==> config.mk <==
export PLATFORM = asap7
export DESIGN_NAME = peripheral_bin_from_bcd
export DESIGN_NICKNAME = d
export VERILOG_FILES = /design/src/rtl/peripheral_bin_from_bcd_pkg.sv /design/src/rtl/peripheral_bin_from_bcd_core.sv /design/src/rtl/peripheral_bin_from_bcd.sv
export SDC_FILE = /design/constraint.sdc
export NUM_CORES = 1
export LEC_CHECK = 0
export BUFFER_PORTS_ARGS = -buffer_cell BUFx4_ASAP7_75t_R
export CAP_MARGIN = 20
export CORE_ASPECT_RATIO = 0.6
export CORE_UTILIZATION = 58
export CORNER = TC
export CTS_CLUSTER_SIZE = 16
export DETAILED_ROUTE_END_ITERATION = 6
export PLACE_DENSITY = 0.87
export SLEW_MARGIN = 10
export SYNTH_ARGS = -nofsm -noshare
export SYNTH_HDL_FRONTEND = slang
export SYNTH_HIERARCHICAL = 1
export SYNTH_MINIMUM_KEEP_SIZE = 0
export SYNTH_SLANG_ARGS = --single-unit
==> constraint.sdc <==
# times in ps, capacitances in fF
create_clock -name clk -period 460 [get_ports clk]
set_input_delay 115 -clock clk [delete_from_list [all_inputs] [get_ports clk]]
set_output_delay 115 -clock clk [all_outputs]
set_load 5 [all_outputs]
==> src/rtl/peripheral_bin_from_bcd_pkg.sv <==
// Shared definitions for the BCD-to-binary converter peripheral.
//
// Contents:
//   - register word indices (addr[4:2]) for DATA, STATUS and RESULT
//   - STATUS bit positions
//   - conversion FSM state encoding
//   - bcd_digits_valid(): checks the low 'digits' nibbles of a word for values above 9
package peripheral_bin_from_bcd_pkg;

    localparam logic [2:0] REG_DATA   = 3'd0;
    localparam logic [2:0] REG_STATUS = 3'd1;
    localparam logic [2:0] REG_RESULT = 3'd2;

    localparam int ST_BUSY = 0;
    localparam int ST_DONE = 1;
    localparam int ST_ERR  = 2;
    localparam int ST_OVR  = 3;

    typedef enum logic [1:0] {
        S_IDLE  = 2'd0,
        S_SHIFT = 2'd1,
        S_DONE  = 2'd2
    } conv_state_t;

    // Nibbles at or above 'digits' are not part of the number and are not checked.
    function automatic logic bcd_digits_valid(input logic [15:0] bcd, input int digits);
        logic ok;
        ok = 1'b1;
        for (int i = 0; i < 4; i++) begin
            if (i < digits && bcd[4*i +: 4] > 4'd9) begin
                ok = 1'b0;
            end
        end
        return ok;
    endfunction

endpackage

==> src/rtl/peripheral_bin_from_bcd_core.sv <==
// bcd2bin_core: multi-cycle reverse double-dabble converter.
//
// Ports:
//   clk, reset  - clock, asynchronous active-low reset
//   start       - request a conversion; ignored while a conversion is running
//   bcd         - packed BCD input, digit 0 in [3:0]
//   result      - binary result, valid once done is high
//   busy        - conversion in progress
//   done        - conversion (or rejection of invalid digits) finished
//   err         - last start carried a digit above 9
module bcd2bin_core
    import peripheral_bin_from_bcd_pkg::*;
#(
    parameter int DIGITS = 3,
    parameter int BIN_W  = 10
) (
    input  logic                  clk,
    input  logic                  reset,
    input  logic                  start,
    input  logic [4*DIGITS-1:0]   bcd,
    output logic [BIN_W-1:0]      result,
    output logic                  busy,
    output logic                  done,
    output logic                  err
);

    localparam int BCD_W  = 4 * DIGITS;
    localparam int WORK_W = BCD_W + BIN_W;
    localparam int CNT_W  = $clog2(BIN_W + 1);

    conv_state_t         state;
    logic [WORK_W-1:0]   work;
    logic [WORK_W-1:0]   work_next;
    logic [CNT_W-1:0]    cnt;

    // One reverse double-dabble step: the BCD field slides right into the
    // binary field, then any digit that became 8 or more is corrected by 3
    // (a shifted-in 10 from the digit above arrives as 8 and must become 5).
    always_comb begin
        work_next = work >> 1;
        for (int i = 0; i < DIGITS; i++) begin
            if (work_next[BIN_W + 4*i +: 4] >= 4'd8) begin
                work_next[BIN_W + 4*i +: 4] = work_next[BIN_W + 4*i +: 4] - 4'd3;
            end
        end
    end

    // Conversion FSM with registered status outputs. Starts are only taken
    // in IDLE or DONE; invalid digits skip the shifting entirely.
    always_ff @(posedge clk or negedge reset) begin
        if (!reset) begin
            state  <= S_IDLE;
            work   <= '0;
            cnt    <= '0;
            result <= '0;
            busy   <= 1'b0;
            done   <= 1'b0;
            err    <= 1'b0;
        end else begin
            case (state)
                S_IDLE, S_DONE: begin
                    if (start) begin
                        if (!bcd_digits_valid(16'(bcd), DIGITS)) begin
                            err    <= 1'b1;
                            done   <= 1'b1;
                            busy   <= 1'b0;
                            result <= '0;
                            state  <= S_DONE;
                        end else begin
                            err   <= 1'b0;
                            done  <= 1'b0;
                            busy  <= 1'b1;
                            work  <= {bcd, {BIN_W{1'b0}}};
                            cnt   <= CNT_W'(BIN_W);
                            state <= S_SHIFT;
                        end
                    end
                end
                S_SHIFT: begin
                    work <= work_next;
                    cnt  <= cnt - 1'b1;
                    if (cnt == CNT_W'(1)) begin
                        result <= work_next[BIN_W-1:0];
                        busy   <= 1'b0;
                        done   <= 1'b1;
                        state  <= S_DONE;
                    end
                end
                default: begin
                    state <= S_IDLE;
                    busy  <= 1'b0;
                    done  <= 1'b0;
                    err   <= 1'b0;
                end
            endcase
        end
    end

endmodule

==> src/rtl/peripheral_bin_from_bcd.sv <==
// peripheral_bin_from_bcd: bus wrapper around bcd2bin_core.
//
// Ports:
//   clk, reset  - clock, asynchronous active-low reset
//   d_in        - write data, BCD in [4*DIGITS-1:0]
//   cs, addr    - chip select and byte address (addr[4:2] selects the register)
//   rd, wr      - read and write strobes
//   d_out       - registered read data
//
// Registers: 0x00 DATA (write starts), 0x04 STATUS {ovr,err,done,busy}, 0x08 RESULT.
module peripheral_bin_from_bcd
    import peripheral_bin_from_bcd_pkg::*;
#(
    parameter int DIGITS = 3,
    parameter int BIN_W  = 10
) (
    input  logic        clk,
    input  logic        reset,
    input  logic [15:0] d_in,
    input  logic        cs,
    input  logic [4:0]  addr,
    input  logic        rd,
    input  logic        wr,
    output logic [31:0] d_out
);

    localparam int BCD_W = 4 * DIGITS;

    logic [BCD_W-1:0] data_reg;
    logic [BCD_W-1:0] bcd_in;
    logic [BIN_W-1:0] result;
    logic             busy;
    logic             done;
    logic             err;
    logic             ovr;
    logic             start_req;
    logic [31:0]      rdata;
    logic [20:0]      unused_bus;

    assign bcd_in     = d_in[BCD_W-1:0];
    assign start_req  = cs & wr & (addr[4:2] == REG_DATA);
    // Upper data bits and byte-lane address bits carry no meaning here.
    assign unused_bus = {d_in, addr};

    bcd2bin_core #(
        .DIGITS (DIGITS),
        .BIN_W  (BIN_W)
    ) u_core (
        .clk    (clk),
        .reset  (reset),
        .start  (start_req),
        .bcd    (bcd_in),
        .result (result),
        .busy   (busy),
        .done   (done),
        .err    (err)
    );

    // DATA holds the last start the core actually took. A start arriving
    // mid-conversion is dropped and flagged in ovr, which stays set until
    // the next start with valid digits.
    always_ff @(posedge clk or negedge reset) begin
        if (!reset) begin
            data_reg <= '0;
            ovr      <= 1'b0;
        end else if (start_req) begin
            if (busy) begin
                ovr <= 1'b1;
            end else begin
                data_reg <= bcd_in;
                if (bcd_digits_valid(16'(bcd_in), DIGITS)) begin
                    ovr <= 1'b0;
                end
            end
        end
    end

    // Read mux over the current (pre-edge) register values.
    always_comb begin
        rdata = '0;
        case (addr[4:2])
            REG_DATA:   rdata = 32'(data_reg);
            REG_STATUS: begin
                rdata[ST_BUSY] = busy;
                rdata[ST_DONE] = done;
                rdata[ST_ERR]  = err;
                rdata[ST_OVR]  = ovr;
            end
            REG_RESULT: rdata = 32'(result);
            default:    rdata = '0;
        endcase
    end

    // Read data is captured only on a selected read and held otherwise.
    always_ff @(posedge clk or negedge reset) begin
        if (!reset) begin
            d_out <= '0;
        end else if (cs && rd) begin
            d_out <= rdata;
        end
    end

endmodule

=== Word level (Yosys, flattened, before mapping) ===
Cells that the tools add are included.

* Multiplexer cells: 37
* Reductions and logical operators: 12
* Magnitude comparators: 6
* Eq/ne operators: 9
* Shift operators: 0
* $mul: 0
* Add/subtract/negate cells: 4
* Bitwise logic cells: 4
* Divide/modulo/power cells: 0

{| class="wikitable"
|+ Operators by type and width
! operator !! count
|-
| 2-to-1 mux 22 bit || 2
|-
| case mux 22 bit (2 select lines) || 1
|-
| 2-to-1 mux 10 bit || 3
|-
| 2-to-1 mux 4 bit || 5
|-
| case mux 10 bit (2 select lines) || 1
|-
| case mux 8 bit (2 select lines) || 1
|-
| 2-to-1 mux 1 bit || 15
|-
| greater-than comparator 4 bit, second input constant || 3
|-
| case mux 4 bit (3 select lines) || 1
|-
| greater-or-equal comparator 4 bit, second input constant || 2
|-
| case mux 4 bit (2 select lines) || 1
|-
| AND reduction 2 bit || 4
|-
| subtractor 4 x 2 -> 4 bit, second input constant || 2
|-
| 2-to-1 mux 2 bit || 3
|-
| case mux 1 bit (2 select lines) || 3
|-
| equality test 4 x 1 -> 1 bit, second input constant || 1
|-
| greater-or-equal comparator 3 x 4 -> 1 bit, second input constant || 1
|-
| inequality test 2 x 1 -> 1 bit, second input constant || 2
|-
| inequality test 2 bit, second input constant || 2
|-
| case mux 2 bit (2 select lines) || 1
|-
| AND reduction 4 bit || 1
|-
| nonzero test 2 bit || 2
|-
| subtractor 3 x 2 -> 4 bit, second input constant || 1
|-
| subtractor 4 x 1 -> 4 bit, second input constant || 1
|-
| 11 further kinds || 13
|}

* Bits in latches: 0
* Memories kept: 0
* Register bits after elaboration: 86
* Output and inout port bits: 32
* ROM bits: 0
* Logic and storage cells: 82
* Memory bits (writable): 0

=== Logic depth before layout (Yosys ltp) ===
Gate-level depths: netlist of run 1.

* Word-level depth: 9
* Mapped depth: 10
* Mapped depth without buffers: 6

=== Modules after synthesis ===
The synthesis of run 1 kept the hierarchy.

{| class="wikitable"
|+ By module, submodules not included
! module !! sequential area each (um^2) !! area each (um^2) !! instances !! cells each
|-
| bcd2bin_core || 14.405 || 29.524 || 1 || 196
|-
| peripheral_bin_from_bcd || 9.477 || 20.631 || 1 || 150
|}

=== Worst setup path before layout of run 1 ===
No wires, ideal clock.

* Path kind: input to register
* From: input addr[2]
* To: register u_core.work[20]
* Required time: 441.3 ps
* Library setup time: 18.7 ps
* Stages on the path: 10
* Slack: 95.3 ps
* Arrival: 345.9 ps
* Path through: BUFx6f > NOR3x2 > AND3x1 > BUFx2 > INVx1 > OR5x1 > BUFx6f > NAND2x2 > BUFx12f > AO21x2

* Longest elaborated chain between the ends: 4

{| class="wikitable"
|+ Ends and longest elaborated chain
! what !! line !! text
|-
| start, declared || peripheral_bin_from_bcd.sv:21 || <nowiki>input logic [4:0] addr,</nowiki>
|-
| zero test 3 bit || peripheral_bin_from_bcd.sv:41 || <nowiki>assign start_req = cs & wr & (addr[4:2] == REG_DATA);</nowiki>
|-
| bitwise AND 1 bit || peripheral_bin_from_bcd.sv:41 ||
|-
| named net start_req || peripheral_bin_from_bcd.sv:36 || <nowiki>logic start_req;</nowiki>
|-
| inequality test 2 bit (no source line) || n/a ||
|-
| AND reduction 3 bit (no source line) || n/a ||
|-
| end signal, assigned || peripheral_bin_from_bcd_core.sv:73 || <nowiki>work <= {bcd, {BIN_W{1'b0}}};</nowiki>
|-
| end signal, assigned || peripheral_bin_from_bcd_core.sv:80 || <nowiki>work <= work_next;</nowiki>
|-
| end, declared || peripheral_bin_from_bcd_core.sv:32 || <nowiki>logic [WORK_W-1:0] work;</nowiki>
|}

The timed path passes the listed nets, and every way through them passes these cells.
A chain may end at the register's enable or synchronous reset.

=== Worst setup path after layout of run 1 ===
* From: input addr[2]
* To: register u_core.cnt[2]

* Longest elaborated chain between the ends: 4

{| class="wikitable"
|+ Ends and longest elaborated chain
! what !! line !! text
|-
| zero test 3 bit || peripheral_bin_from_bcd.sv:41 ||
|-
| bitwise AND 1 bit || peripheral_bin_from_bcd.sv:41 ||
|-
| inequality test 2 bit (no source line) || n/a ||
|-
| AND reduction 3 bit (no source line) || n/a ||
|-
| end signal, assigned || peripheral_bin_from_bcd_core.sv:74 || <nowiki>cnt <= CNT_W'(BIN_W);</nowiki>
|-
| end signal, assigned || peripheral_bin_from_bcd_core.sv:81 || <nowiki>cnt <= cnt - 1'b1;</nowiki>
|-
| end, declared || peripheral_bin_from_bcd_core.sv:34 || <nowiki>logic [CNT_W-1:0] cnt;</nowiki>
|}

No other way between the ends.

==> results.json, run 1 <==
{
  "status": "completed",
  "clkSlewWorstSetupHoldPaths_ps": 19,
  "largest_register_ffs": 21,
  "pin_count": 58,
  "clock.fmax_ghz": 2.89,
  "final_nets": 461,
  "crit_fanout": 10,
  "vdd_drop_max_mv": 2.32,
  "die_h_um": 9.20,
  "relSlewSlack": 0.410,
  "antenna_left": 0,
  "yosysWarnings": 33,
  "place_area_um2": 55.3,
  "worstMarginPinSlew_ps": 189,
  "clk_path_buf_depth": 2,
  "vias": 3467,
  "clock_latency_ps": 60,
  "wl_um": 926,
  "synth_area_um2": 50.2,
  "synth-seq-cells": 63,
  "reg2reg_from": "u_core/done",
  "final_area_um2": 56.9,
  "worstSetupPathType": "input port to register",
  "syn_inst": 346,
  "via_per_inst": 7.08,
  "grt_use_total": 0.0899,
  "clock-root-buffer": "BUFx4",
  "dr.first_iter.drc_count": 75,
  "whs_endpoint": "u_core/result[2]",
  "post-cts-setup-buffer-count": 0,
  "htreeDepth": 3,
  "grt-ovfl-total": 0,
  "wl_m3_um": 436,
  "fin_crit_ps": 346,
  "syn_avg_cell_area_um2": 0.145,
  "arrival_ps": 398,
  "fin_tns_setup_ps": 0,
  "crit_path_end_kind": "register",
  "final_cell_mix": "DFFASRHQNx1, TIEHIx1, INVx1, BUFx4",
  "drv_cap": 0,
  "wl_m2_um": 315,
  "holdWs_ps": 56.4,
  "first_pass_iters": 4,
  "m4_length_um": 147,
  "grt_max_degree": 64,
  "skew_ps": 3.67,
  "rsz0062_at_grt": "false",
  "drc_errors": 0,
  "initial_core_util": 0.599,
  "postCtsResizedCells": 0,
  "core.rowCount": 26,
  "die_w_um": 14.0,
  "dieArea_um2": 129,
  "whs_path_depth": 1,
  "cts_hold_buf": 0,
  "grt_pass1_wl_mm": 1.48,
  "yosysSeqAreaShare": 0.476,
  "startpoint_type": "input port",
  "hold_viol": 0,
  "fp.coreArea_um2": 83.8,
  "p_leak_nw": 37.4,
  "top_layer": "M5",
  "hold_path.class": "register to register",
  "synth_cell_types": 30,
  "powerDensity_mw_per_mm2": 7800,
  "antennaDiodeCount": 0,
  "area_growth_pct": 13.4,
  "cts_tree": "done",
  "cts_buffers": 9,
  "drive_above_1_share": 0.221,
  "io_buffers": 31,
  "slew_viol_final": 0,
  "required_ps": 512,
  "r2r-end": "u_core/cnt[1]",
  "clock_sinks": 63,
  "place_congestion": 0.558,
  "reg2regPathDepth": 4,
  "reg2reg_slack_ps": 135,
  "period_share": 0.752,
  "grt_pass1_vias": 3086,
  "hp-start": "u_core/result[2]",
  "routedWlPerCell_um": 1.89,
  "finalSetupViolations": 0,
  "dp_hpwl_um": 697
}
==> metal layers <==
metal / global-route usage / vias up
M6: 0 / 0
M4: 0.0331 / 41
M5: 0.0246 / 0
M1: - / 1252
M2: 0.219 / 1877
M7: 0 / -
M3: 0.166 / 297
==> through the flow <==
stage | setup WS, ps | cells | total power, mW | util
2_1_floorplan | 95.3 | 426 | 0.306 | -
3_3_place_gp | 56.1 | 476 | 0.326 | 0.660
3_5_place_dp | 50.7 | 476 | 0.330 | 0.660
4_1_cts | 119 | 490 | 0.443 | 0.679
5_1_grt | 113 | 490 | 0.456 | 0.679
6_report | 114 | 490 | 0.444 | 0.679
==> area by class of cell <==
cell class                 count  area, µm²
fill                         410       26.9
inverter                      51       2.23
timing repair buffer          37       3.75
sequential                    63       23.9
tap                           52       1.52
multi-input combinational    190       20.3
clock buffer                  14       1.62
tie                           83       3.63
==> cells by family after synthesis <==
group,Yosys count,synth area share
and+or+nand+nor,81,0.149
AOI/OAI and AO/OA,107,0.249
xor gates and xnor gates,2,0.00640
buffers and inverters,90,0.117
other,3,0.00262
DFF,63,0.476
==> critical path: stages <==
cell	delay, ps
BUFx4	31
NOR3x2	23
AND3x1	40
INVx1	19
OR5x1	71
BUFx3	42
AND3x1	22
OR3x1	30
==> synthesized netlist by cell type <==
cell type | count | area (µm²)
AO21x1 | 22 | 1.92
INVx1 | 51 | 2.23
NAND2x1 | 3 | 0.262
BUFx3 | 1 | 0.0875
OAI22x1 | 12 | 1.75
XOR2x2 | 2 | 0.321
TIEHIx1 | 2 | 0.0875
AND4x1 | 5 | 0.510
NAND2x2 | 1 | 0.146
OA31x2 | 3 | 0.656
OA21x2 | 13 | 1.33
NOR2x1 | 17 | 1.49
AND3x1 | 23 | 2.01
OAI21x1 | 23 | 2.68
NOR3x2 | 1 | 0.292
OR3x1 | 22 | 1.92
BUFx12f | 2 | 0.525
BUFx6f | 5 | 0.729
AOI22x1 | 2 | 0.292
OR2x2 | 1 | 0.0875
DFFASRHQNx1 | 63 | 23.9
BUFx2 | 30 | 2.19
AOI21x1 | 3 | 0.350
BUFx4f | 1 | 0.117
OA211x2 | 6 | 0.700
AO21x2 | 13 | 1.33
AO221x1 | 10 | 1.46
AND2x2 | 6 | 0.525
TIELOx1 | 1 | 0.0437
OR5x1 | 2 | 0.233
==> worst max path at each step <==
stage | end | cells after the start | from
final | u_core/cnt[2] | 8 | addr[2]
after global routing | u_core/work[15] | 8 | addr[2]
after CTS | u_core/work[15] | 8 | addr[2]
after detailed placement | u_core/work[17] | 8 | addr[2]
after global placement | u_core/work[17] | 8 | addr[2]
after floorplan | u_core/work[20] | 10 | addr[2]
==> where the power goes <==
group / internal, mW / switching (mW) / total, mW
Clock: 0.0628 / 0.0525 / 0.115
Combinational: 0.0616 / 0.0644 / 0.126
Sequential: 0.168 / 0.0340 / 0.202
(Power assumes the default switching activity.)
==> run 2, diff against run 1 <==
Clock period 460 ps to 340 ps, I/O delays scaled along.
==> run 2 against run 1 <==
  * Clock-buffer cell count unchanged
  * Sequential power increased by 34%
  * Clock power increased by 43%
  * Sequential share of layout area down 0.61 points
==> results.json, run 2 (synthesized netlist as in run 1, its figures left out) <==
{
  "crit_path_end_kind": "register",
  "final_nets": 469,
  "dp.cells": 484,
  "vias": 3478,
  "pwr-share-comb": 0.289,
  "path_cells": "INVx1 > BUFx3 > AND2x2 > AO21x1 > BUFx6f > OR2x2",
  "place_congestion": 0.563,
  "drv_cap": 0,
  "switchingPower_uw": 209,
  "antennaDiodeCount": 0,
  "clock-root-buffer": "BUFx4",
  "post-place-ws_ps": 9.44,
  "cts_hold_buf": 0,
  "clock.fmax_ghz": 3.52,
  "clk_path_buf_depth": 2,
  "relSlewSlack": 0.495,
  "fin_cells": 500,
  "powerDensity_mw_per_mm2": 10600,
  "worstSetupPathType": "register to register",
  "dr.first_iter.drc_count": 113,
  "arrival_ps": 331,
  "worstMarginPinSlew_ps": 162,
  "post-cts-setup-buffer-count": 0,
  "grt_max_degree": 64,
  "fp.coreArea_um2": 83.8,
  "hold_path.class": "input port to asynchronous set/reset pin",
  "vdd_drop_max_mv": 2.64,
  "clockPowerShare": 0.269,
  "fin_crit_ps": 284,
  "cts_buffers": 9,
  "core.rowCount": 26,
  "p_leak_nw": 38.8,
  "initial_core_util": 0.599,
  "via_per_inst": 6.96,
  "grt_pass1_vias": 3092,
  "max_stage_delay_ps": 76,
  "crit_fanout": 11,
  "finalSetupViolations": 0,
  "cpLargestDelayFamily": "buffers and inverters",
  "first_pass_iters": 4,
  "fin_tns_setup_ps": 0,
  "cts_tree": "done",
  "wl_um": 923,
  "antenna_left": 0,
  "status": "completed",
  "io_buffers": 31,
  "pwr-share-seq": 0.443,
  "routedWlPerCell_um": 1.85,
  "grt_use_total": 0.0923,
  "largest_register_ffs": 21,
  "grt_pass1_wl_mm": 1.50,
  "pin_count": 58,
  "hold_viol": 0,
  "cp_num_buf_inv": 3,
  "clock_sinks": 63,
  "postCtsResizedCells": 0,
  "drc_errors": 0,
  "final_cell_mix": "DFFASRHQNx1, TIEHIx1, INVx1, BUFx4",
  "power_uw": 609,
  "grt-ovfl-total": 0,
  "slowest_stage": "DFFASRHQNx1",
  "rsz0062_at_grt": "false",
  "netSwitchingFraction": 0.343,
  "dieArea_um2": 129,
  "clkSlewWorstSetupHoldPaths_ps": 22,
  "layout_setup_ws_ps": 55.8,
  "clock_latency_ps": 63,
  "period_share": 0.836,
  "die_h_um": 9.20,
  "skew_ps": 4.47,
  "slew_viol_final": 0,
  "die_w_um": 14.0,
  "area_growth_pct": 15.1,
  "required_ps": 387,
  "startpoint_type": "register",
  "p_int_uw": 400,
  "htreeDepth": 3,
  "drive_above_1_share": 0.239,
  "dp_hpwl_um": 700
}
run 2: cell types whose count changed in the layout (fill, tap and decap cells not counted), sizes merged:
cell	delta
INV	+2
BUF	+8
run 2: path summary, 6_finish.rpt:
kind	from	slack [ps]	cells past startpoint	endpoint
max in group asynchronous	reset	247	1	u_core/cnt[0]
worst max register to register	u_core/state[0]	56	6	u_core/done
min in group clk	d_in[8]	54	2	data_reg[8]
worst max-delay path	u_core/state[0]	56	6	u_core/done
worst min register to register	d_out[10]	56	1	d_out[10]
worst min-delay path	reset	43	1	u_core/work[11]
run 2: layout make-up:
type	instances	area [µm²]
clock buffers	14	1.62
clock inverters	2	0.146
fillers	408	26.0
inverters	51	2.23
multi-input cells	190	20.3
flip-flops and latches	63	23.9
well taps	52	1.52
tie cells	83	3.63
repair buffers	45	4.45
run 2: power groups by stage:
stage / Combinational, mW / Sequential (mW) / Clock (mW)
2_1_floorplan: 0.145 / 0.269 / 0
3_3_place_gp: 0.171 / 0.273 / 0
3_5_place_dp: 0.174 / 0.274 / 0
4_1_cts: 0.175 / 0.269 / 0.165
5_1_grt: 0.184 / 0.272 / 0.173
6_report: 0.176 / 0.270 / 0.164
run 2: per-stage QoR:
step                      hold slack, ps   util  area, µm²
after CTS                           48.8  0.689       57.7
after floorplan                     54.7      -       53.7
after detailed placement            56.8  0.668       56.0
final                               43.1  0.689       57.7
after global placement              56.4  0.668       56.0
after global routing                45.5  0.689       57.7
run 2: metal layers:
metal | part of all wire | vias up | track usage | wire, µm
M7 | 0 | - | 0 | 0
M6 | 0 | 0 | 0 | 0
M5 | 0.023 | 0 | 0.0207 | 21
M4 | 0.15 | 36 | 0.0421 | 139
M3 | 0.46 | 285 | 0.164 | 425
M2 | 0.36 | 1887 | 0.230 | 336
M1 | - | 1270 | - | -
run 2: worst register-to-register path, stage by stage (launching register included):
cell         delay, ps
DFFASRHQNx1         76
INVx1               39
BUFx3               38
AND2x2              42
AO21x1              26
BUFx6f              25
OR2x2               24
==> run 3, diff against run 2 <==
Settings changed: CORE_UTILIZATION 58 to 52, PLACE_DENSITY 0.87 to 0.83.
Clock period 340 ps to 240 ps, I/O delays scaled along.
==> run 3 against run 2 <==
  * Die area increased by 9.4%
  * Global-route usage hardly changed
  * Non-clock buffer count is 30 higher
  * Flip-flop and latch count unchanged
  * Clock-buffer cell count increased by 1
  * Critical path depth is 2 higher
  * Sequential power is 40% higher
==> results.json, run 3 (synthesized netlist as in run 1, its figures left out) <==
{
  "place_area_um2": 58.5,
  "post-place-ws_ps": -68.3,
  "vdd_drop_max_mv": 4.59,
  "fin_cells": 532,
  "power_uw": 932,
  "slowest_stage": "OR5x2",
  "clock.fmax_ghz": 4.17,
  "dieArea_um2": 141,
  "max_stage_delay_ps": 70,
  "clk_path_buf_depth": 2,
  "fillCellCount": 459,
  "grt_max_degree": 64,
  "fin_crit_ps": 240,
  "io_buffers": 31,
  "antenna_left": 0,
  "area_growth_pct": 21.9,
  "holdWs_ps": 11.7,
  "cts_buffers": 9,
  "required_ps": 293,
  "die_w_um": 14.7,
  "largest_register_ffs": 21,
  "startpoint": "addr[4]",
  "routedWlPerCell_um": 1.88,
  "hold_path.class": "input port to asynchronous set/reset pin",
  "grt_use_total": 0.0927,
  "via_per_inst": 6.91,
  "drive_above_1_share": 0.295,
  "dp.cells": 511,
  "die_h_um": 9.61,
  "drc_errors": 0,
  "final_nets": 499,
  "slew_viol_final": 0,
  "period_share": 0.999,
  "skew_ps": 3.47,
  "drv_cap": 0,
  "hold_viol": 0,
  "cts_hold_buf": 0,
  "vias": 3678,
  "pin_count": 58,
  "first_pass_iters": 4,
  "clock_sinks": 63,
  "crit_path_end_kind": "register",
  "powerDensity_mw_per_mm2": 15200,
  "dr.first_iter.drc_count": 116,
  "initial_core_util": 0.544,
  "status": "completed",
  "cts_tree": "done",
  "clkSlewWorstSetupHoldPaths_ps": 20,
  "startpoint_type": "input port",
  "rsz0062_at_grt": "true",
  "utilization": 0.664,
  "worstMarginPinSlew_ps": 199,
  "grt_pass1_vias": 3295,
  "grt-ovfl-total": 0,
  "worstSetupPathType": "input port to register",
  "fp.coreArea_um2": 92.1,
  "relSlewSlack": 0.379,
  "arrival_ps": 293,
  "fin_tns_setup_ps": 0,
  "layout_setup_ws_ps": 0.123,
  "wl_mm": 1.00,
  "path_cells": "BUFx4 > NOR3x2 > AND3x1 > INVx2 > OR5x2 > NAND2x2 > BUFx6f > OAI22x1",
  "crit_fanout": 9,
  "p_leak_nw": 44.5,
  "clock_latency_ps": 62,
  "finalSetupViolations": 0,
  "reg2reg_from": "u_core/state[0]",
  "final_cell_mix": "DFFASRHQNx1, TIEHIx1, INVx1, BUFx4, BUFx3",
  "final_area_um2": 61.1,
  "clock-root-buffer": "BUFx4",
  "htreeDepth": 3,
  "place_congestion": 0.580,
  "grt_pass1_wl_mm": 1.63,
  "core.rowCount": 27,
  "dp_hpwl_um": 756,
  "antennaDiodeCount": 0
}
run 3: cell count changes in the layout (fill, tap and decap cells not counted), sizes merged:
| cell | previous run | this run |
|---|---|---|
| BUF | 59 | 90 |
| INV | 53 | 52 |
run 3: power by group:
group | switching [mW] | internal [mW]
clock network | 0.111 | 0.155
logic | 0.142 | 0.146
registers | 0.0557 | 0.323
total | 0.308 | 0.624
run 3: worst max-delay path, delay by kind of cell:
kind | cells | cell delay [ps]
AO/OA/AOI/OAI | 1 | 14
buffers and inverters | 3 | 66
AND/OR/NAND/NOR | 4 | 147
run 3: layer usage:
metal / GRT usage / vias up / wire [µm]
M2: 0.228 / 2004 / 364
M5: 0.0266 / 0 / 35
M6: 0 / 0 / 0
M3: 0.164 / 295 / 454
M1: - / 1331 / -
M7: 0 / - / 0
M4: 0.0370 / 48 / 148
run 3: cell type report:
type / instances / area, µm² / share of cell area
sequential: 63 / 23.9 / 0.391
multi-input combinational: 190 / 20.3 / 0.332
timing repair buffer: 75 / 7.42 / 0.121
tie: 83 / 3.63 / 0.0594
inverter: 51 / 2.26 / 0.0370
clock buffer: 15 / 2.00 / 0.0327
tap: 54 / 1.57 / 0.0258
clock inverter: 1 / 0.0729 / 0.00119
run 3: path summary, 6_finish.rpt:
check / cells past startpoint / end / slack, ps
worst min register to register: 1 / d_out[10] / 56
max in group asynchronous: 1 / u_core/work[4] / 164
worst max register to register: 6 / u_core/result[0] / 5
worst min-delay path: 1 / u_core/work[12] / 12
worst max-delay path: 8 / u_core/work[3] / 0.1
min in group clk: 2 / data_reg[8] / 27
run 3: what timing repair did:
action | in CTS | in global routing
setup buffers | 2 | 3
pin swaps | 0 | 2
endpoints found under the setup margin | 8 | 6
resized for setup | 2 | 2
hold endpoints to repair | 0 | 0
